This design was run with a modified .lib file in place of the original IHP SG13G2 PDK's. Gate delays, capacitances and power were changed (see the excerpt below), so these are not the results of the original IHP SG13G2. The PDK's .lef, .gds and wire RC files are unchanged.

==> src/rtl/mio_pkg.sv <==
// Shared MIO bus definitions: UART register offsets, status/ctrl bit positions and TX FSM states.
package mio_pkg;

  localparam logic [3:0] MIO_UART_DATA_OFS = 4'h0;
  localparam logic [3:0] MIO_UART_CTRL_OFS = 4'h4;

  localparam int ST_EMPTY   = 0;
  localparam int ST_FULL    = 1;
  localparam int ST_EN      = 2;
  localparam int ST_OVF     = 3;
  localparam int ST_CNT_LSB = 8;

  localparam int CTRL_FLUSH   = 0;
  localparam int CTRL_EN      = 1;
  localparam int CTRL_OVF_CLR = 2;

  typedef enum logic [2:0] {
    UART_IDLE,
    UART_START,
    UART_DATA,
    UART_PARITY,
    UART_STOP
  } uart_state_t;

  // Clocks per bit, rounded to nearest.
  function automatic int calc_div(input int clk_hz, input int baud);
    return (clk_hz + baud / 2) / baud;
  endfunction

endpackage

==> src/rtl/uart_tx_fifo.sv <==
// Synchronous FIFO for the UART transmitter; flush has priority over push and pop.
module uart_tx_fifo #(
  parameter int DEPTH  = 16,
  parameter int DATA_W = 8,
  localparam int PTR_W = $clog2(DEPTH),
  localparam int CNT_W = $clog2(DEPTH) + 1
) (
  input  logic              clk,
  input  logic              rst_n,
  input  logic              push,
  input  logic              pop,
  input  logic              flush,
  input  logic [DATA_W-1:0] din,
  output logic [DATA_W-1:0] dout,
  output logic              full,
  output logic              empty,
  output logic [CNT_W-1:0]  count
);

  logic [DATA_W-1:0] mem [DEPTH];
  logic [PTR_W-1:0]  wr_ptr;
  logic [PTR_W-1:0]  rd_ptr;
  logic              do_push;
  logic              do_pop;

  assign full    = (count == CNT_W'(DEPTH));
  assign empty   = (count == '0);
  assign do_push = push && !full && !flush;
  assign do_pop  = pop && !empty && !flush;
  assign dout    = mem[rd_ptr];

  always_ff @(posedge clk or negedge rst_n) begin
    if (!rst_n) begin
      wr_ptr <= '0;
      rd_ptr <= '0;
      count  <= '0;
    end else if (flush) begin
      wr_ptr <= '0;
      rd_ptr <= '0;
      count  <= '0;
    end else begin
      if (do_push) wr_ptr <= wr_ptr + PTR_W'(1);
      if (do_pop)  rd_ptr <= rd_ptr + PTR_W'(1);
      if (do_push && !do_pop)      count <= count + CNT_W'(1);
      else if (do_pop && !do_push) count <= count - CNT_W'(1);
    end
  end

  always_ff @(posedge clk) begin
    if (do_push) mem[wr_ptr] <= din;
  end

endmodule

==> src/rtl/mio_uart_tx.sv <==
// MIO-mapped UART transmitter: DATA/CTRL register decode, TX FIFO, baud-timed 8N1 serialiser.
// Define UART_TX_PARITY_EN to insert an even-parity bit after data bit 7.
module mio_uart_tx
  import mio_pkg::*;
#(
  parameter int CLK_HZ     = 100_000_000,
  parameter int BAUD       = 115200,
  parameter int FIFO_DEPTH = 16
) (
  input  logic        clk,
  input  logic        RSTN,
  input  logic        uart_we,
  input  logic        addr_sel,
  input  logic [31:0] wdata,
  output logic [31:0] status_out,
  output logic        busy,
  output logic        tx
);

  localparam int DIV    = calc_div(CLK_HZ, BAUD);
  localparam int BAUD_W = $clog2(DIV);
  localparam int CNT_W  = $clog2(FIFO_DEPTH) + 1;

  uart_state_t       state;
  uart_state_t       state_nxt;
  logic [BAUD_W-1:0] baud_cnt;
  logic [2:0]        bit_idx;
  logic [7:0]        shift;
  logic              bit_end;
  logic              pop;
  logic              en;
  logic              ovf;
  logic              wr_data;
  logic              wr_ctrl;
  logic              flush;
  logic [7:0]        fifo_dout;
  logic              fifo_full;
  logic              fifo_empty;
  logic [CNT_W-1:0]  fifo_count;
  logic [8:0]        cnt_ext;
  logic              unused_bits;
`ifdef UART_TX_PARITY_EN
  logic              par;
`endif

  assign wr_data = uart_we && (addr_sel == MIO_UART_DATA_OFS[2]);
  assign wr_ctrl = uart_we && (addr_sel == MIO_UART_CTRL_OFS[2]);
  assign flush   = wr_ctrl && wdata[CTRL_FLUSH];

  uart_tx_fifo #(.DEPTH(FIFO_DEPTH), .DATA_W(8)) u_fifo (
    .clk   (clk),
    .rst_n (RSTN),
    .push  (wr_data),
    .pop   (pop),
    .flush (flush),
    .din   (wdata[7:0]),
    .dout  (fifo_dout),
    .full  (fifo_full),
    .empty (fifo_empty),
    .count (fifo_count)
  );

  // A DATA write that finds the FIFO full is dropped inside the FIFO; here it only latches ovf.
  always_ff @(posedge clk or negedge RSTN) begin
    if (!RSTN) begin
      en  <= 1'b1;
      ovf <= 1'b0;
    end else begin
      if (wr_data && fifo_full) ovf <= 1'b1;
      if (wr_ctrl) begin
        en <= wdata[CTRL_EN];
        if (wdata[CTRL_OVF_CLR]) ovf <= 1'b0;
      end
    end
  end

  always_ff @(posedge clk or negedge RSTN) begin
    if (!RSTN) state <= UART_IDLE;
    else       state <= state_nxt;
  end

  assign bit_end = (baud_cnt == BAUD_W'(DIV - 1));

  always_comb begin
    state_nxt = state;
    pop       = 1'b0;
    unique case (state)
      UART_IDLE: begin
        if (en && !fifo_empty) begin
          pop       = 1'b1;
          state_nxt = UART_START;
        end
      end
      UART_START: if (bit_end) state_nxt = UART_DATA;
      UART_DATA: begin
        if (bit_end && bit_idx == 3'd7) begin
`ifdef UART_TX_PARITY_EN
          state_nxt = UART_PARITY;
`else
          state_nxt = UART_STOP;
`endif
        end
      end
      UART_PARITY: if (bit_end) state_nxt = UART_STOP;
      UART_STOP: begin
        if (bit_end) begin
          if (en && !fifo_empty) begin
            pop       = 1'b1;
            state_nxt = UART_START;
          end else begin
            state_nxt = UART_IDLE;
          end
        end
      end
      default: state_nxt = UART_IDLE;
    endcase
  end

  // Baud counter restarts on every state entry; transitions only happen on bit_end or from IDLE.
  always_ff @(posedge clk or negedge RSTN) begin
    if (!RSTN) begin
      baud_cnt <= '0;
      bit_idx  <= '0;
    end else begin
      if (state == UART_IDLE || bit_end) baud_cnt <= '0;
      else                               baud_cnt <= baud_cnt + BAUD_W'(1);
      if (pop)                                  bit_idx <= '0;
      else if (state == UART_DATA && bit_end)   bit_idx <= bit_idx + 3'd1;
    end
  end

  always_ff @(posedge clk) begin
    if (pop) begin
      shift <= fifo_dout;
`ifdef UART_TX_PARITY_EN
      par   <= ^fifo_dout;
`endif
    end else if (state == UART_DATA && bit_end) begin
      shift <= {1'b0, shift[7:1]};
    end
  end

  always_comb begin
    tx = 1'b1;
    unique case (state)
      UART_START:  tx = 1'b0;
      UART_DATA:   tx = shift[0];
`ifdef UART_TX_PARITY_EN
      UART_PARITY: tx = par;
`endif
      default:     tx = 1'b1;
    endcase
  end

  assign busy    = (state != UART_IDLE);
  assign cnt_ext = 9'(fifo_count);

  always_comb begin
    status_out                       = '0;
    status_out[ST_CNT_LSB +: 8]      = cnt_ext[7:0];
    status_out[ST_OVF]               = ovf;
    status_out[ST_EN]                = en;
    status_out[ST_FULL]              = fifo_full;
    status_out[ST_EMPTY]             = fifo_empty;
  end

  assign unused_bits = &{1'b0, wdata[31:8], cnt_ext[8]};

endmodule
==> config.mk <==
export PLATFORM = ihp-sg13g2
export DESIGN_NAME = mio_uart_tx
export DESIGN_NICKNAME = d
export VERILOG_FILES = /design/src/rtl/mio_pkg.sv /design/src/rtl/uart_tx_fifo.sv /design/src/rtl/mio_uart_tx.sv
export SDC_FILE = /design/constraint.sdc
export NUM_CORES = 1
export LEC_CHECK = 0
export BUFFER_PORTS_ARGS = -buffer_cell sg13g2_buf_2
export CAP_MARGIN = 25
export CORE_ASPECT_RATIO = 0.6
export CORE_MARGIN = 20
export CORE_UTILIZATION = 59
export DETAILED_ROUTE_END_ITERATION = 6
export GPL_TIMING_DRIVEN = 1
export LIB_FILES = /design/modified/sg13g2_stdcell_typ_1p20V_25C.lib
export PLACE_DENSITY = 0.87
export SYNTH_ARGS = -nofsm -noshare
export SYNTH_HDL_FRONTEND = slang
export SYNTH_HIERARCHICAL = 1
export SYNTH_SLANG_ARGS = --single-unit
==> constraint.sdc <==
create_clock -name clk -period 2.6 [get_ports clk]
set_input_delay 0.52 -clock clk [delete_from_list [all_inputs] [get_ports clk]]
set_output_delay 0.52 -clock clk [all_outputs]
set_load 0.05 [all_outputs]
==> ihp-sg13g2_excerpts/config.mk <==
# From ihp-sg13g2/config.mk (excerpt)
# A value set with ?= is a default, which the design's own settings replace.
export DONT_USE_CELLS += \
sg13g2_lgcp_1 \
sg13g2_sighold \
sg13g2_slgcp_1 \
sg13g2_dfrbp_2
export IO_PLACER_V ?= Metal2
export IO_PLACER_H ?= Metal3
export MIN_ROUTING_LAYER    ?= Metal2
export MAX_ROUTING_LAYER    ?= Metal5
==> ihp-sg13g2_excerpts/tech.lef <==
# From ihp-sg13g2/lef/sg13g2_tech.lef (excerpt)
LAYER Metal2
  TYPE ROUTING ;
  DIRECTION VERTICAL ;
  PITCH 0.48 ;
  WIDTH 0.20 ;
END Metal2
LAYER Metal3
  TYPE ROUTING ;
  DIRECTION HORIZONTAL ;
  PITCH 0.42 ;
  WIDTH 0.20 ;
END Metal3
LAYER Metal4
  TYPE ROUTING ;
  DIRECTION VERTICAL ;
  PITCH 0.48 ;
  WIDTH 0.20 ;
END Metal4
LAYER Metal5
  TYPE ROUTING ;
  DIRECTION HORIZONTAL ;
  PITCH 0.42 ;
  WIDTH 0.20 ;
END Metal5
# From ihp-sg13g2/lef/sg13g2_stdcell.lef (excerpt)
SITE CoreSite
  CLASS CORE ;
  SIZE 0.48 BY 3.78 ;
END CoreSite
==> ihp-sg13g2_excerpts/setRC.tcl <==
# From ihp-sg13g2/setRC.tcl (excerpt)
# Resistance in kohm and capacitance in pF, per um of wire. Final timing uses extracted values instead.
set_layer_rc -layer Metal2 -resistance 2.53519E-03 -capacitance 1.69121E-04
set_layer_rc -layer Metal3 -resistance 1.54329E-03 -capacitance 1.82832E-04
set_layer_rc -layer Metal4 -resistance 6.31424E-04 -capacitance 1.66454E-04
set_layer_rc -layer Metal5 -resistance 6.84051E-04 -capacitance 8.57431E-05
set_wire_rc -signal -resistance 2.07259E-03 -capacitance 1.73072E-04
set_wire_rc -clock -resistance 2.48603E-03 -capacitance 1.44812E-04
==> ihp-sg13g2_excerpts/modified/cells.lib <==
/* modified .lib (not the original values) */
/* Excerpt of the modified library that the flow read. It holds, for a selection of cell families,
   the type with the most total area after synthesis (run 1). Some cells of the worst setup path
   after layout (run 1) are included. Delay tables are given for some arcs of that path, cut to the
   rows and columns near its slews and loads. Where several tables fit an arc's edges, the slowest
   sets its delay; tables that set no delay on this path are left out. Further tables are examples,
   with their first few index points only. Other cells, attributes and tables are omitted. */
/* /design/modified/sg13g2_stdcell_typ_1p20V_25C.lib (modified) */
library (sg13g2_stdcell_typ_1p20V_25C) {
  delay_model : table_lookup;
  capacitive_load_unit (1,pf);
  leakage_power_unit : "1pW";
  time_unit : "1ns";
  voltage_unit : "1V";
  input_threshold_pct_fall : 50;
  input_threshold_pct_rise : 50;
  nom_voltage : 1.2;
  output_threshold_pct_fall : 50;
  output_threshold_pct_rise : 50;
  slew_lower_threshold_pct_fall : 20;
  slew_lower_threshold_pct_rise : 20;
  slew_upper_threshold_pct_fall : 80;
  slew_upper_threshold_pct_rise : 80;
  power_lut_template (POWER_7x7ds1) {
    variable_1 : input_transition_time;
    variable_2 : total_output_net_capacitance;
  }
  lu_table_template (TIMING_DELAY_7x7ds1) {
    variable_1 : input_net_transition;
    variable_2 : total_output_net_capacitance;
  }
  power_lut_template (passive_POWER_7x1ds1) {
    variable_1 : input_transition_time;
  }
  cell (sg13g2_a21oi_1) {
    area : 9.072;
    pin (Y) {
      direction : "output";
      function : "!((A1*A2)+B1)";
      timing () {
        related_pin : "B1";
        timing_sense : negative_unate;
        timing_type : combinational;
        when : "(A1 * !A2)";
        cell_rise (TIMING_DELAY_7x7ds1) {
          index_1 ("0.0186, 0.0966");
          index_2 ("0.0234, 0.039");
          values ( \
            "0.227689, 0.343629", \
            "0.272792, 0.38905" \
          );
        }
      }
    }
    pin (A1) {
      direction : "input";
      capacitance : 0.00274267;
    }
    pin (A2) {
      direction : "input";
      capacitance : 0.00277504;
    }
    pin (B1) {
      direction : "input";
      capacitance : 0.00261924;
    }
  }
  cell (sg13g2_a22oi_1) {
    area : 10.8486;
    cell_leakage_power : 80.5417;
    pin (Y) {
      direction : "output";
      function : "!((A1*A2)+(B1*B2))";
    }
    pin (A1) {
      direction : "input";
      capacitance : 0.00282429;
    }
    pin (A2) {
      direction : "input";
      capacitance : 0.00281708;
    }
    pin (B1) {
      direction : "input";
      capacitance : 0.00276446;
    }
    pin (B2) {
      direction : "input";
      capacitance : 0.002744;
    }
  }
  cell (sg13g2_and3_1) {
    area : 12.7008;
    cell_leakage_power : 76.2642;
    pin (X) {
      direction : "output";
      function : "(A*B*C)";
      timing () {
        related_pin : "A";
        timing_sense : positive_unate;
        timing_type : combinational;
        cell_rise (TIMING_DELAY_7x7ds1) {
          index_1 ("0.0186, 0.0966, 0.174");
          index_2 ("0.001, 0.0234");
          values ( \
            "0.0791124, 0.145647", \
            "0.107096, 0.17408", \
            "0.127467, 0.195802" \
          );
        }
      }
    }
    pin (A) {
      direction : "input";
      capacitance : 0.00289072;
    }
    pin (B) {
      direction : "input";
      capacitance : 0.00286643;
    }
    pin (C) {
      direction : "input";
      capacitance : 0.00287563;
    }
  }
  cell (sg13g2_buf_1) {
    area : 7.2576;
    cell_leakage_power : 105.904;
    pin (X) {
      direction : "output";
      function : "A";
      timing () {
        related_pin : "A";
        timing_sense : positive_unate;
        timing_type : combinational;
        cell_rise (TIMING_DELAY_7x7ds1) {
          index_1 ("0.0186, 0.0966");
          index_2 ("0.001, 0.0234, 0.039");
          values ( \
            "0.0695813, 0.161441, 0.222447", \
            "0.116164, 0.208919, 0.270025" \
          );
        }
      }
      internal_power () {
        related_pin : "A";
        rise_power (POWER_7x7ds1) {
          index_1 ("0.0186, 0.0966");
          index_2 ("0.001, 0.0234");
          values ( \
            "0.00657158, 0.00704308", \
            "0.00625951, 0.00664598" \
          );
        }
      }
    }
    pin (A) {
      direction : "input";
      capacitance : 0.0026708;
    }
  }
  cell (sg13g2_dfrbpq_1) {
    area : 48.9888;
    cell_leakage_power : 510.516;
    pin (Q) {
      direction : "output";
      function : "IQ";
      timing () {
        related_pin : "CLK";
        timing_sense : non_unate;
        timing_type : rising_edge;
        cell_rise (TIMING_DELAY_7x7ds1) {
          index_1 ("0.0186, 0.0966, 0.174");
          index_2 ("0.0234, 0.039, 0.0648");
          values ( \
            "0.259221, 0.3099, 0.393988", \
            "0.303851, 0.354667, 0.438336", \
            "0.333742, 0.384545, 0.468201" \
          );
        }
      }
    }
    pin (CLK) {
      direction : "input";
      capacitance : 0.00310204;
      internal_power () {
        rise_power (passive_POWER_7x1ds1) {
          index_1 ("0.0186, 0.0966, 0.174");
          values ( \
            "0.00916884, 0.00884821, 0.00887013" \
          );
        }
      }
    }
    pin (D) {
      direction : "input";
      capacitance : 0.00158997;
    }
    pin (RESET_B) {
      direction : "input";
      capacitance : 0.00569706;
    }
    ff (IQ,IQN) {
      clear : "RESET_B'";
      clocked_on : "CLK";
      next_state : "D";
    }
  }
  cell (sg13g2_inv_1) {
    area : 5.4432;
    cell_leakage_power : 61.7431;
    pin (Y) {
      direction : "output";
      function : "!(A)";
      timing () {
        related_pin : "A";
        timing_sense : negative_unate;
        timing_type : combinational;
        cell_fall (TIMING_DELAY_7x7ds1) {
          index_1 ("0.0186, 0.0966, 0.174");
          index_2 ("0.001, 0.0234");
          values ( \
            "0.0252524, 0.0916282", \
            "0.0503989, 0.14967", \
            "0.0640166, 0.192907" \
          );
        }
      }
    }
    pin (A) {
      direction : "input";
      capacitance : 0.00301082;
    }
  }
  cell (sg13g2_mux2_1) {
    area : 18.144;
    cell_leakage_power : 253.729;
    pin (X) {
      direction : "output";
      function : "(!S*A0)+(S*A1)";
      timing () {
        related_pin : "A0";
        timing_sense : positive_unate;
        timing_type : combinational;
        cell_rise (TIMING_DELAY_7x7ds1) {
          index_1 ("0.0186, 0.0966");
          index_2 ("0.001, 0.0234");
          values ( \
            "0.0614324, 0.116346", \
            "0.0890472, 0.144219" \
          );
        }
      }
      internal_power () {
        related_pin : "S";
        rise_power (POWER_7x7ds1) {
          index_1 ("0.0186, 0.0966, 0.174");
          index_2 ("0.001, 0.0234");
          values ( \
            "0.0108921, 0.0113488", \
            "0.0107825, 0.0112161", \
            "0.0107451, 0.0110937" \
          );
        }
      }
    }
    pin (A0) {
      direction : "input";
      capacitance : 0.00261372;
    }
    pin (A1) {
      direction : "input";
      capacitance : 0.00271153;
    }
    pin (S) {
      direction : "input";
      capacitance : 0.00474729;
    }
  }
  cell (sg13g2_nand2_1) {
    area : 7.2576;
    cell_leakage_power : 51.1847;
    pin (Y) {
      direction : "output";
      function : "!(A*B)";
    }
    pin (A) {
      direction : "input";
      capacitance : 0.00227988;
    }
    pin (B) {
      direction : "input";
      capacitance : 0.00235271;
    }
  }
  cell (sg13g2_nand3b_1) {
    area : 12.7008;
    pin (Y) {
      direction : "output";
      function : "!(!A_N*B*C)";
      timing () {
        related_pin : "C";
        timing_sense : negative_unate;
        timing_type : combinational;
        cell_fall (TIMING_DELAY_7x7ds1) {
          index_1 ("0.3294, 0.6408, 1.263");
          index_2 ("0.001, 0.0234");
          values ( \
            "0.107717, 0.256172", \
            "0.134201, 0.32031", \
            "0.166941, 0.419972" \
          );
        }
      }
    }
    pin (A_N) {
      direction : "input";
      capacitance : 0.00175582;
    }
    pin (B) {
      direction : "input";
      capacitance : 0.00234874;
    }
    pin (C) {
      direction : "input";
      capacitance : 0.00236197;
    }
  }
  cell (sg13g2_nor2_1) {
    area : 7.2576;
    cell_leakage_power : 59.7049;
    pin (Y) {
      direction : "output";
      function : "!(A+B)";
      timing () {
        related_pin : "B";
        timing_sense : negative_unate;
        timing_type : combinational;
        cell_fall (TIMING_DELAY_7x7ds1) {
          index_1 ("0.174, 0.3294");
          index_2 ("0.001, 0.0234");
          values ( \
            "0.0458166, 0.129492", \
            "0.0578501, 0.17267" \
          );
        }
      }
    }
    pin (A) {
      direction : "input";
      capacitance : 0.00252376;
    }
    pin (B) {
      direction : "input";
      capacitance : 0.00242282;
    }
  }
  cell (sg13g2_o21ai_1) {
    area : 9.072;
    cell_leakage_power : 78.5168;
    pin (Y) {
      direction : "output";
      function : "!((A1+A2)*B1)";
      timing () {
        related_pin : "A1";
        timing_sense : negative_unate;
        timing_type : combinational;
        cell_rise (TIMING_DELAY_7x7ds1) {
          index_1 ("0.0186, 0.0966");
          index_2 ("0.001, 0.0234, 0.039");
          values ( \
            "0.0601573, 0.201264, 0.297886", \
            "0.0858135, 0.230429, 0.327305" \
          );
        }
      }
    }
    pin (A1) {
      direction : "input";
      capacitance : 0.00370871;
    }
    pin (A2) {
      direction : "input";
      capacitance : 0.00367466;
    }
    pin (B1) {
      direction : "input";
      capacitance : 0.00353059;
    }
  }
  cell (sg13g2_or4_1) {
    area : 14.5152;
    cell_leakage_power : 104.252;
    pin (X) {
      direction : "output";
      function : "(A+B+C+D)";
      timing () {
        related_pin : "D";
        timing_sense : positive_unate;
        timing_type : combinational;
        cell_fall (TIMING_DELAY_7x7ds1) {
          index_1 ("0.0186, 0.0966");
          index_2 ("0.001, 0.0234");
          values ( \
            "0.21389, 0.345707", \
            "0.253196, 0.385551" \
          );
        }
      }
    }
    pin (A) {
      direction : "input";
      capacitance : 0.00315718;
    }
    pin (B) {
      direction : "input";
      capacitance : 0.00304652;
    }
    pin (C) {
      direction : "input";
      capacitance : 0.00300656;
    }
    pin (D) {
      direction : "input";
      capacitance : 0.00290639;
    }
  }
  cell (sg13g2_tiehi) {
    area : 7.2576;
    cell_leakage_power : 31.3557;
    pin (L_HI) {
      direction : "output";
      function : "1";
    }
  }
  cell (sg13g2_xor2_1) {
    area : 14.5152;
    cell_leakage_power : 133.068;
    pin (X) {
      direction : "output";
      function : "(A^B)";
      timing () {
        related_pin : "A";
        timing_sense : non_unate;
        timing_type : combinational;
        cell_rise (TIMING_DELAY_7x7ds1) {
          index_1 ("0.0186, 0.0966");
          index_2 ("0.001, 0.0234");
          values ( \
            "0.0880893, 0.286", \
            "0.131009, 0.33565" \
          );
        }
      }
    }
    pin (A) {
      direction : "input";
      capacitance : 0.00614744;
    }
    pin (B) {
      direction : "input";
      capacitance : 0.0054951;
    }
  }
}
The following results are with the modified .lib, not the original.
# Yosys cells after proc, flatten, opt, wreduce, memory -nomap -nowiden
# Memories as Yosys holds them, arrays and structs flattened.
# Cells that the tools add are included.
word_totals:
  in_bits: 36
  out_inout_bits: 34
  n_memories: 1
  elab_cells: 84
  ramBits: 128
  reg_bits: 39
mem_list:
  columns: ["name", "depth", "word_bits", "read_ports", "rd_clocked_by_memory_dff", "wr", "line_no", "rtl"]
  rows:
  - ["u_fifo.mem", 16, 8, 1, 0, 1, "uart_tx_fifo.sv:20", "logic [DATA_W-1:0] mem [DEPTH];"]
classes:
  reduce_logical: 27
  n_addsub: 6
  eq_ne: 12
  mux: 28
  n_bitwise: 1
ops:
  columns: ["cell", "count"]
  rows:
  - ["$mux 3", 7]
  - ["$mux 4", 4]
  - ["$mux 8", 2]
  - ["$mux 5", 3]
  - ["$pmux 3 s5", 1]
  - ["$logic_and 1x1->1", 13]
  - ["$add 10x1->10 const B", 1]
  - ["$eq 10x10->1 const B", 1]
  - ["$mux 10", 1]
  - ["$ne 2x2->1 const B", 5]
  - ["$add 4x1->4 const B", 2]
  - ["$mux 1", 8]
  - ["$eq 3x2->1 const B", 2]
  - ["$eq 3x3->1 const B", 2]
  - ["$reduce_bool 2->1", 3]
  - ["$reduce_bool 3->1", 2]
  - ["$add 5x1->5 const B", 1]
  - ["$eq 5x5->1 const B", 1]
  - ["$logic_not 1->1", 5]
  - ["$logic_not 5->1", 1]
  - ["$reduce_and 5->1", 1]
  - ["$sub 5x1->5 const B", 1]
  - ["$pmux 1 s2", 2]
  - ["$add 3x1->3 const B", 1]
  - ["4 further kinds", 4]

# Longest topological paths before layout
# Gate-level depths: netlist (run 1).
logic_depth:
  ltp_word: 12
  ltp_mapped: 12
  depth_no_buf: 10

# Cells and area by module
# Netlist (run 1), hierarchy kept.
modules_own_cells:
  columns: ["module", "seq_area_each_um2", "area_each_um2", "cells_per_inst", "instances"]
  rows:
  - ["uart_tx_fifo", 6907.4, 12205.4, 458, 1]
  - ["mio_uart_tx", 1273.7, 2460.1, 158, 1]

# Worst setup path after synthesis (run 1)
# Ideal clock, no wire load.
synth_path:
  path_kind: "flip-flop to flip-flop"
  from: "register u_fifo.count[0]"
  to: "register u_fifo.count[3]"
  synth_period_minus_slack_ps: 2274
  path_buffers: 2
  path_slack_ps: 326
  t_required_ps: 2461
  arrival_ps: 2135
  stages_incl_launch_ff: 13
  path_cell_list: "dfrbpq_1 > buf_8 > or4_1 > buf_4 > nor2_1 > or4_1 > a21o_1 > inv_4 > inv_1 > a22oi_1 > a21oi_2 > or4_1 > nand3_1"
synth_via:
  elab_chain_cells: 12
  elab_cells_between_ends: 22
  cone_classes: "add/sub: 2; eq/ne: 1; mux: 6; reduce/logical: 13"
synth_lines:
  columns: ["element", "line_no", "rtl"]
  rows:
  - ["start, declared", "uart_tx_fifo.sv:17", "output logic [CNT_W-1:0] count"]
  - ["start signal, assigned", "uart_tx_fifo.sv:44", "if (do_push && !do_pop) count <= count + CNT_W'(1);"]
  - ["start signal, assigned", "uart_tx_fifo.sv:45", "else if (do_pop && !do_push) count <= count - CNT_W'(1);"]
  - ["$logic_not 5->1 *", "uart_tx_fifo.sv:27", "assign empty = (count == '0);"]
  - ["via fifo_empty", "mio_uart_tx.sv:38", "logic fifo_empty;"]
  - ["$logic_not 1->1 *", "mio_uart_tx.sv:89, mio_uart_tx.sv:107", null]
  - ["$logic_and 1x1->1 *", "mio_uart_tx.sv:89, mio_uart_tx.sv:107", null]
  - ["$mux 1 *", "mio_uart_tx.sv:89, mio_uart_tx.sv:107", null]
  - ["$mux 1", "mio_uart_tx.sv:106", "if (bit_end) begin"]
  - ["$pmux 1 s2 *", "mio_uart_tx.sv:87", "unique case (state)"]
  - ["via pop", "mio_uart_tx.sv:30", "logic pop;"]
  - ["$logic_and 1x1->1 * (2 in a row)", "uart_tx_fifo.sv:29", "assign do_pop = pop && !empty && !flush;"]
  - ["$logic_not 1->1", "uart_tx_fifo.sv:44", null]
  - ["$logic_and 1x1->1", "uart_tx_fifo.sv:44", null]
  - ["$mux 5", "uart_tx_fifo.sv:44", null]
  - ["$mux 5", "uart_tx_fifo.sv:37", "end else if (flush) begin"]
# The timed path passes the listed nets; every way through them passes the cells marked *. The select of a mux whose other input is x is not followed.
# A chain may end at the register's enable or synchronous reset.

# Worst setup path in the final report (run 1)
layout_path:
  from: "register u_fifo.count[3]"
  to: "register u_fifo.count[1]"
layout_via:
  elab_chain_cells: 12
  elab_cells_between_ends: 19
  cone_classes: "eq/ne: 1; mux: 5; reduce/logical: 13"
layout_lines:
  columns: ["element", "line_no"]
  rows:
  - ["$logic_not 5->1 *", "uart_tx_fifo.sv:27"]
  - ["$logic_not 1->1 *", "mio_uart_tx.sv:89, mio_uart_tx.sv:107"]
  - ["$logic_and 1x1->1 *", "mio_uart_tx.sv:89, mio_uart_tx.sv:107"]
  - ["$mux 1 *", "mio_uart_tx.sv:89, mio_uart_tx.sv:107"]
  - ["$mux 1", "mio_uart_tx.sv:106"]
  - ["$pmux 1 s2 *", "mio_uart_tx.sv:87"]
  - ["via pop", "mio_uart_tx.sv:30"]
  - ["$logic_and 1x1->1 * (2 in a row)", "uart_tx_fifo.sv:29"]
  - ["$logic_not 1->1", "uart_tx_fifo.sv:44"]
  - ["$logic_and 1x1->1", "uart_tx_fifo.sv:44"]
  - ["$mux 5", "uart_tx_fifo.sv:44"]
  - ["$mux 5", "uart_tx_fifo.sv:37"]
# The timed path passes the listed nets; every way through them passes the cells marked *.

# The excerpt's cells in the synthesized netlist (run 1)
synth_cell_usage:
  columns: ["cell_type", "count", "area_um2"]
  rows:
  - ["dfrbpq_1", 167, 8181.1]
  - ["mux2_1", 131, 2376.9]
  - ["buf_1", 53, 384.7]
  - ["nor2_1", 41, 297.6]
  - ["nand2_1", 33, 239.5]
  - ["xor2_1", 12, 174.2]
  - ["o21ai_1", 10, 90.7]
  - ["a22oi_1", 8, 86.8]
  - ["or4_1", 5, 72.6]
  - ["a21oi_1", 6, 54.4]
  - ["nand3b_1", 4, 50.8]
  - ["inv_1", 8, 43.5]
  - ["and3_1", 3, 38.1]
  - ["tiehi", 2, 14.5]
  - ["types not in the excerpt (23)", 133, 2560.1]
  - ["all cells", 616, 14665.5]

# Slew, load and delay along the final worst setup path (run 1)
# Loads are pin plus wire capacitance. Wire resistance can move a delay away from a plain table lookup.
layout_path_start:
  path_kind: "flip-flop to flip-flop"
  launch_clk_at_ns: 0.5827
layout_arcs:
  columns: ["cell_type", "arc", "edges", "input_wire_delay_ns", "in_slew_ns", "fanout", "load_cap_pF", "arc_delay_ns"]
  rows:
  - ["dfrbpq_1", "CLK to Q", "rise to rise", 0.0000, 0.0406, 8, 0.0324, 0.3009]
  - ["or4_1", "C to X", "rise to rise", 0.0005, 0.1601, 6, 0.0318, 0.3288]
  - ["nor2_1", "B to Y", "rise to fall", 0.0004, 0.2077, 2, 0.0123, 0.0939]
  - ["or4_1", "D to X", "fall to fall", 0.0002, 0.0680, 1, 0.0059, 0.2674]
  - ["a21o_1", "B1 to X", "fall to fall", 0.0000, 0.0764, 5, 0.0308, 0.2508]
  - ["inv_4", "A to Y", "fall to rise", 0.0005, 0.1382, 7, 0.0313, 0.0895]
  - ["inv_1", "A to Y", "rise to fall", 0.0006, 0.0729, 3, 0.0110, 0.0826]
  - ["a21oi_1", "B1 to Y", "fall to rise", 0.0000, 0.0624, 6, 0.0327, 0.3218]
  - ["nand3b_1", "C to Y", "rise to fall", 0.0004, 0.3687, 2, 0.0126, 0.1905]
  - ["a21o_1", "A2 to X", "fall to fall", 0.0001, 0.1339, 1, 0.0043, 0.1944]
  - ["a21oi_1", "A2 to Y", "fall to rise", 0.0000, 0.0430, 1, 0.0033, 0.0988]
layout_path_end:
  arrival_ns: 2.8050
  t_required_ns: 3.0233
  path_slack_ns: 0.2183

The following results are with the modified .lib, not the original.
==> results of run 1 <==
per-stage QoR:
stage | hold WS [ns] | setup slack, ns | cell area [um2]
after floorplan | 0.284 | 0.326 | 15800
after global placement | 0.295 | 0.456 | 15700
after detailed placement | 0.302 | 0.333 | 15700
after CTS | 0.117 | 0.284 | 17300
after global routing | 0.114 | 0.0496 | 17300
final | 0.145 | 0.218 | 17300
layout by cell type, fill, tap and decap left out, types with 2 or more instances in the layout:
cell type / count
dfrbpq_1: 167
tiehi: 136
mux2_1: 131
buf_1: 47
nor2_1: 41
mux4_1: 40
nand2_1: 33
buf_8: 33
buf_2: 33
nand3_1: 23
tielo: 23
buf_16: 16
xor2_1: 12
o21ai_1: 10
inv_1: 8
a22oi_1: 8
nand4_1: 6
xnor2_1: 6
a21oi_1: 6
or4_1: 5
nor3_1: 5
nand2b_1: 5
nor2b_1: 4
nand3b_1: 4
and3_1: 3
nor4_1: 3
and4_1: 2
and2_1: 2
a21o_1: 2
or2_2: 2
kinds of logic after synthesis:
group,count (synthesis),synth area share [%]
mux,172,26.7
flops,167,55.8
simple gates,140,8.36
buf+inv,88,5.23
compound gates,28,1.95
xor+xnor,18,1.78
other cells,3,0.148
final cells by class:
class,count,share of cell area [%]
tie,159,6.69
sequential,167,47.4
inverter,10,0.358
clock buffer,56,9.09
multi-input combinational,358,33.0
timing repair buffer,74,3.43
power by group:
part           total [mW]  internal [mW]  switching (mW)
logic                1.83           1.12           0.707
registers            4.08           3.76           0.325
clock network        3.12           2.18           0.945
worst max-delay path: cells and delay by family (launching register included):
family | cells | cell delay, ns
buffers and inverters | 2 | 0.17
AOI/OAI and AO/OA | 4 | 0.86
and+or+nand+nor | 4 | 0.88
DFF | 1 | 0.30
state kept, by name (all words and copies together), names as in the netlist:
name / flops
u_fifo/count: 5
en: 1
state: 3
u_fifo/mem: 128
u_fifo/wr_ptr: 4
baud_cnt: 10
shift: 8
bit_idx: 3
u_fifo/rd_ptr: 4
ovf: 1
how the worst max path moves through the flow:
stage	from	end	slack, ns	cells past startpoint
after floorplan	u_fifo/count[0]	u_fifo/count[3]	0.33	12
after global placement	u_fifo/count[3]	u_fifo/count[3]	0.46	9
final	u_fifo/count[3]	u_fifo/count[1]	0.22	10
after CTS	u_fifo/count[3]	u_fifo/count[1]	0.28	10
after global routing	u_fifo/count[3]	u_fifo/count[1]	0.05	10
after detailed placement	u_fifo/count[3]	u_fifo/count[2]	0.33	9
layer usage:
layer   share of wire, %  up-vias  global-route usage, %
Metal2                52     2455                   21.9
Metal5                 0        -                      0
Metal3                46      107                   14.8
Metal4               1.9        0                 0.0559
Metal1                 -     2597                      -
==> results.tsv, run 1 <==
metric	value	unit
outcome	finished with violations	
violations	fanout limit	
tightest_slew	0.600	ns
tns	0	ns
grt_max_degree	17	
worstPathArrival	2.80	ns
ios	70	
cts_max_level	5	
cts_max_path_buffers	3	
grt_use_total	9.01	%
netlist_instances	616	
wl_metal2	13700	um
grt_antenna_before_repair	0	
dr_wl_metal3	12000	um
vias	5159	
dieArea	0.0395	mm2
ys_warn_count	4	
gp_congestion	0.463	
required	3.02	ns
end_kind	register	
cts_made_buffers	49	
port_buffers	22	
die_x	244	um
skew	0.00830	ns
path_cells	or4_1 > nor2_1 > or4_1 > a21o_1 > inv_4 > inv_1 > a21oi_1 > nand3b_1 > a21o_1 > a21oi_1	
clock.fmax	0.420	GHz
hold_violations	0	
drtPass1Iterations	4	
metal4RoutedLength	503	um
reg2reg_to	u_fifo/count[1]	
cts_tree	done	
core_area	0.0238	mm2
totalWireLength	26200	um
fin_cells	824	
min_from	wdata[6]	
clkTransAtPathRegs	0.04	ns
path_class	reg2reg	
syn_area	0.0147	mm2
cts_setup_buffers	0	
ir_drop	0.0101	V
die_height	162	um
synth_top_area_share	55.8	%
initial_core_util	61.6	%
grt_overflow	0	
period_share	91.6	%
grt_pass1_wl	40400	um
regArea	0.00818	mm2
clock_latency	0.59	ns
routed_via_density	6.26	
placed_cells_incl_taps	768	
rr_worst_depth	10	
row_count	31	
holdPathEnd	u_fifo/mem[0][6]	
maxSlewHeadroom	76.1	%
layout-drive-gt1-share	10.9	%
synth_ff_type	dfrbpq_1	
hold_buffers	0	
post-route-util	72.5	%
yosys.area.top_type	dfrbpq_1	
drv_cap	0	
reg2reg_setup_slack	0.22	ns
synth_most_common_cell	dfrbpq_1	
avgSynthCellArea	23.8	um2
fin_crit	2.38	ns
yosysSeqAreaShare	55.8	%
slew_violations	0	
final.fill_count	918	
clock_sinks	167	
setup_viol	0	
drc	0	
powerDensity	524	mW/mm2
p_leak	381	nW
synth_common_cells	dfrbpq_1, mux2_1, buf_1	
nets	855	
antenna_left	0	
area_delta_synth_final	17.6	%
hold_path_class	in2reg	
cts_resized	0	
multi_input_area	0.00570	mm2
num_tap_cells	0	
critPathSlowestCell	or4_1	
rr_startpoint	u_fifo/count[3]	
path_max_fanout	8	
ys_seq_elements	167	
post_drt_wl_per_cell	31.8	um
grt_pass1_vias	5532	
worst_setup_path_start_kind	register	
critPathMaxStageDelay	0.33	ns
min_delay_path_depth	2	
root_buffer	buf_8	
rsz0062_at_grt	false	
power	9.04	mW
yosys-top-cells-area	dfrbpq_1, mux2_1, mux4_1	
synth_cell_type_count	37	
diodes	0	
dp_hpwl	18500	um
drt_iter0_drc	209	
drv_fanout	1	
Note: power is estimated with default switching activity, not from simulation.
==> run 2, diff against run 1 <==
- CELL_PAD_IN_SITES_DETAIL_PLACEMENT: unset -> 1
- CELL_PAD_IN_SITES_GLOBAL_PLACEMENT: unset -> 1
- CORE_UTILIZATION: 59 -> 51
The following results are with the modified .lib, not the original.
==> results.tsv, run 2 (synthesis results as in run 1) <==
metric	value	unit
cts_made_buffers	49	
pwr-share-seq	44.8	%
dp_hpwl	20800	um
clock.fmax	0.432	GHz
fin_cells	825	
dieArea	0.0444	mm2
layout_common_cells	dfrbpq_1, tiehi, mux2_1, buf_1, nor2_1	
row_count	34	
drc	0	
clockPowerShare	34.3	%
totalWireLength	30000	um
p_leak	473	nW
grt_use_total	9.11	%
grt_max_degree	17	
largest_reg_flops	128	
area_delta_synth_final	17.8	%
cts_max_level	5	
drtPass1Iterations	4	
drt_iter0_drc	137	
die_height	171	um
hold_violations	0	
tightest_slew	0.569	ns
setup_viol	0	
clock_sinks	167	
path_max_fanout	6	
post_drt_wl_per_cell	36.4	um
layout-drive-gt1-share	11.0	%
routed_via_density	6.42	
grt_pass1_wl	45500	um
netSwitchingFraction	22.7	%
root_buffer	buf_8	
path_class	reg2out	
outcome	finished with violations	
clkTransAtPathRegs	0.04	ns
skew	0.0111	ns
vias	5294	
clock_latency	0.59	ns
period_share	89.1	%
gp_congestion	0.459	
regMostFlops	u_fifo/mem	
violations	fanout limit	
cts_resized	0	
end_kind	output pin	
hold_buffers	0	
p_sw	2.07	mW
internal_power	7.06	mW
required	2.08	ns
power	9.13	mW
rsz0062_at_grt	false	
grt_pass1_vias	5894	
grt_overflow	0	
critPathSlowestCell	or4_1	
worst_setup_path_start_kind	register	
cts_max_path_buffers	3	
placed_cells_incl_taps	769	
ir_drop	0.00749	V
die_x	259	um
path_cells	or4_1 > buf_1 > nor2_1 > buf_2	
port_buffers	22	
p_comb_share	20.9	%
fin_crit	2.32	ns
hold_path_class	in2reg	
num_tap_cells	0	
cts_tree	done	
grt_antenna_before_repair	0	
maxSlewHeadroom	77.3	%
powerDensity	529	mW/mm2
diodes	0	
ios	70	
nets	856	
reg_top3	u_fifo/mem: 128 flops, baud_cnt: 10 flops, shift: 8 flops	
worstPathArrival	1.80	ns
drv_cap	0	
core_area	0.0281	mm2
tns	0	ns
cts_setup_buffers	0	
antenna_left	0	
initial_core_util	52.2	%
drv_fanout	1	
final_common_cell	dfrbpq_1	
slew_violations	0	
critPathMaxStageDelay	0.38	ns
-- run 2: changes by cell type in the layout (fill, tap and decap cells not counted), sizes merged --
| cell | previous run | this run |
|---|---|---|
| buf | 130 | 131 |
-- run 2: path summary, 6_finish.rpt --
kind | start | endpoint | slack, ns | cells after the start
worst max-delay path | u_fifo/count[0] | status_out[1] | 0.28 | 4
worst min-delay path | addr_sel | ovf | 0.14 | 2
worst max register to register | u_fifo/count[0] | u_fifo/count[2] | 0.32 | 9
worst min register to register | shift[1] | shift[1] | 0.32 | 2
max in group asynchronous | RSTN | u_fifo/wr_ptr[2] | 1.84 | 2
min in group asynchronous | RSTN | baud_cnt[0] | 0.27 | 1
-- run 2: per-layer routing --
layer | routed length, um | global-route usage (%) | up-vias
Metal3 | 13400 | 14.7 | 102
Metal5 | 0 | 0 | -
Metal4 | 557 | 0.0300 | 0
Metal2 | 16100 | 22.6 | 2584
Metal1 | - | - | 2608
-- run 2: through the flow --
step	hold slack [ns]	util (%)	setup WS [ns]	instance area [um2]
floorplan	0.284	-	0.326	15800
global placement	0.294	55.9	0.496	15700
detailed placement	0.305	55.9	0.365	15700
CTS	0.0940	61.5	0.261	17300
global route	0.0965	61.5	0.125	17300
finish	0.144	61.5	0.283	17300
-- run 2: area by class of cell --
class	instances	area, um2
Fill cell	1584	10800
Multi-Input combinational cell	358	5700
Clock buffer	56	1570
Inverter	10	61.7
Sequential cell	167	8180
Timing Repair Buffer	75	611
Tie cell	159	1150
-- run 2: power groups by stage --
| stage | Clock [mW] | Sequential [mW] | Combinational (mW) |
|---|---|---|---|
| 3_3_place_gp | 0 | 4.05 | 1.80 |
| 6_report | 3.13 | 4.09 | 1.91 |
| 3_5_place_dp | 0 | 4.11 | 1.86 |
| 4_1_cts | 3.14 | 4.09 | 1.91 |
| 2_1_floorplan | 0 | 4.03 | 1.47 |
| 5_1_grt | 3.26 | 4.14 | 2.03 |
-- run 2: worst max-delay path: cells and delay by family (launching register included) --
family,cells,cell delay [ns]
simple gates,2,0.49
flops,1,0.27
buf+inv,2,0.45
==> run 3, diff against run 2 <==
==> constraint.sdc (replaced) <==
create_clock -name clk -period 2.6 [get_ports clk]
set_input_delay 0 -clock clk [delete_from_list [all_inputs] [get_ports clk]]
set_output_delay 0 -clock clk [all_outputs]
set_load 0.05 [all_outputs]
The following results are with the modified .lib, not the original.
==> results.tsv, run 3 (synthesis results as in run 1) <==
metric	value	unit
drtPass1Iterations	4	
setup_viol	0	
placed_cells_incl_taps	762	
required	3.04	ns
routed_via_density	6.35	
period_share	86.6	%
path_max_fanout	8	
pre_cts_ws	0.410	ns
grt_overflow	0	
clock_sinks	167	
largest_reg_flops	128	
hold_path_class	in2reg	
drc	0	
tns	0	ns
cts_setup_buffers	0	
grt_pass1_vias	5748	
hold_violations	0	
grt_max_degree	17	
ir_drop	0.00680	V
tightest_slew	1.16	ns
nets	863	
clock_latency	0.60	ns
port_buffers	22	
power	9.17	mW
initial_core_util	52.2	%
drt_iter0_drc	251	
dpl-instance-area	0.0157	mm2
grt_antenna_before_repair	0	
area_delta_synth_final	19.0	%
netSwitchingFraction	22.7	%
gp_congestion	0.462	
final_common_cell	dfrbpq_1	
rsz0062_at_grt	false	
pwr-share-seq	44.7	%
skew	0.0165	ns
cts_max_level	5	
path_class	reg2reg	
cts_resized	0	
cts_tree	done	
dp_hpwl	20200	um
fin_cells	832	
clock.fmax	0.444	GHz
p_sw	2.08	mW
diodes	0	
internal_power	7.09	mW
die_x	259	um
reg_top3	u_fifo/mem: 128 flops, baud_cnt: 10 flops, shift: 8 flops	
worst_setup_path_start_kind	register	
post_drt_wl_per_cell	36.4	um
clkTransAtPathRegs	0.04	ns
setup_ws	0.348	ns
cts_made_buffers	49	
outcome	finished with violations	
die_height	171	um
p_comb_share	21.0	%
final.fill_count	1568	
maxSlewHeadroom	53.9	%
num_tap_cells	0	
row_count	34	
fin_crit	2.25	ns
violations	fanout limit	
vias	5280	
root_buffer	buf_8	
slew_violations	0	
stdcell_area	0.0175	mm2
core_area	0.0281	mm2
post-route-util	62.2	%
layout-drive-gt1-share	10.7	%
drv_fanout	1	
totalWireLength	30300	um
end_kind	register	
dieArea	0.0444	mm2
clockPowerShare	34.3	%
regMostFlops	u_fifo/mem	
p_leak	470	nW
worstPathArrival	2.70	ns
layout_common_cells	dfrbpq_1, tiehi, mux2_1, buf_1, nor2_1	
antenna_left	0	
grt_pass1_wl	45300	um
cts_max_path_buffers	3	
powerDensity	526	mW/mm2
grt_use_total	9.15	%
hold_ws	0.147	ns
ios	70	
drv_cap	0	
==> run 3: final cells by class <==
class                      instances  area, um2  share of cell area [%]
sequential                       167       8180                    46.9
multi-input combinational        358       5700                    32.6
clock buffer                      56       1570                    8.98
tie                              159       1150                    6.61
timing repair buffer              82        795                    4.55
inverter                          10       61.7                   0.353
==> run 3: worst max-delay path, stage by stage (launching register included) <==
cell and delay (ns):
dfrbpq_1 0.30, or4_1 0.22, nor2_1 0.06, or4_1 0.26, a21o_1 0.24, inv_4 0.11, inv_1 0.09, a21oi_1 0.37
nand4_1 0.20, xor2_1 0.20, nor2_1 0.06
==> run 3: path summary, 6_finish.rpt <==
path	from	endpoint	slack (ns)	cells after the start
worst max-delay path	u_fifo/count[3]	u_fifo/rd_ptr[3]	0.35	10
worst min-delay path	wdata[7]	u_fifo/mem[0][7]	0.15	3
worst max register to register	u_fifo/count[3]	u_fifo/rd_ptr[3]	0.35	10
worst min register to register	shift[2]	shift[2]	0.32	2
max in group asynchronous	RSTN	u_fifo/rd_ptr[2]	1.51	4
min in group asynchronous	RSTN	ovf	0.26	2
==> run 3: power by group through the flow <==
| stage | registers, mW | logic [mW] | clock network [mW] |
|---|---|---|---|
| after detailed placement | 4.11 | 1.86 | 0 |
| after global routing | 4.14 | 2.05 | 3.27 |
| after global placement | 4.05 | 1.79 | 0 |
| after floorplan | 4.03 | 1.47 | 0 |
| after CTS | 4.09 | 1.92 | 3.16 |
| final | 4.10 | 1.93 | 3.15 |
==> run 3: metal layers <==
layer	vias to the layer above	routed length [um]	track usage [%]
Metal1	2625	-	-
Metal2	2549	16400	22.9
Metal3	104	13300	14.5
Metal4	2	619	0.0599
Metal5	-	8	0
==> run 3: what timing repair did <==
action / 4_1_cts / 5_1_grt
endpoints found under the setup margin: 0 / 0
endpoints found under the hold margin: 104 / 0
hold buffers: 14 / 0
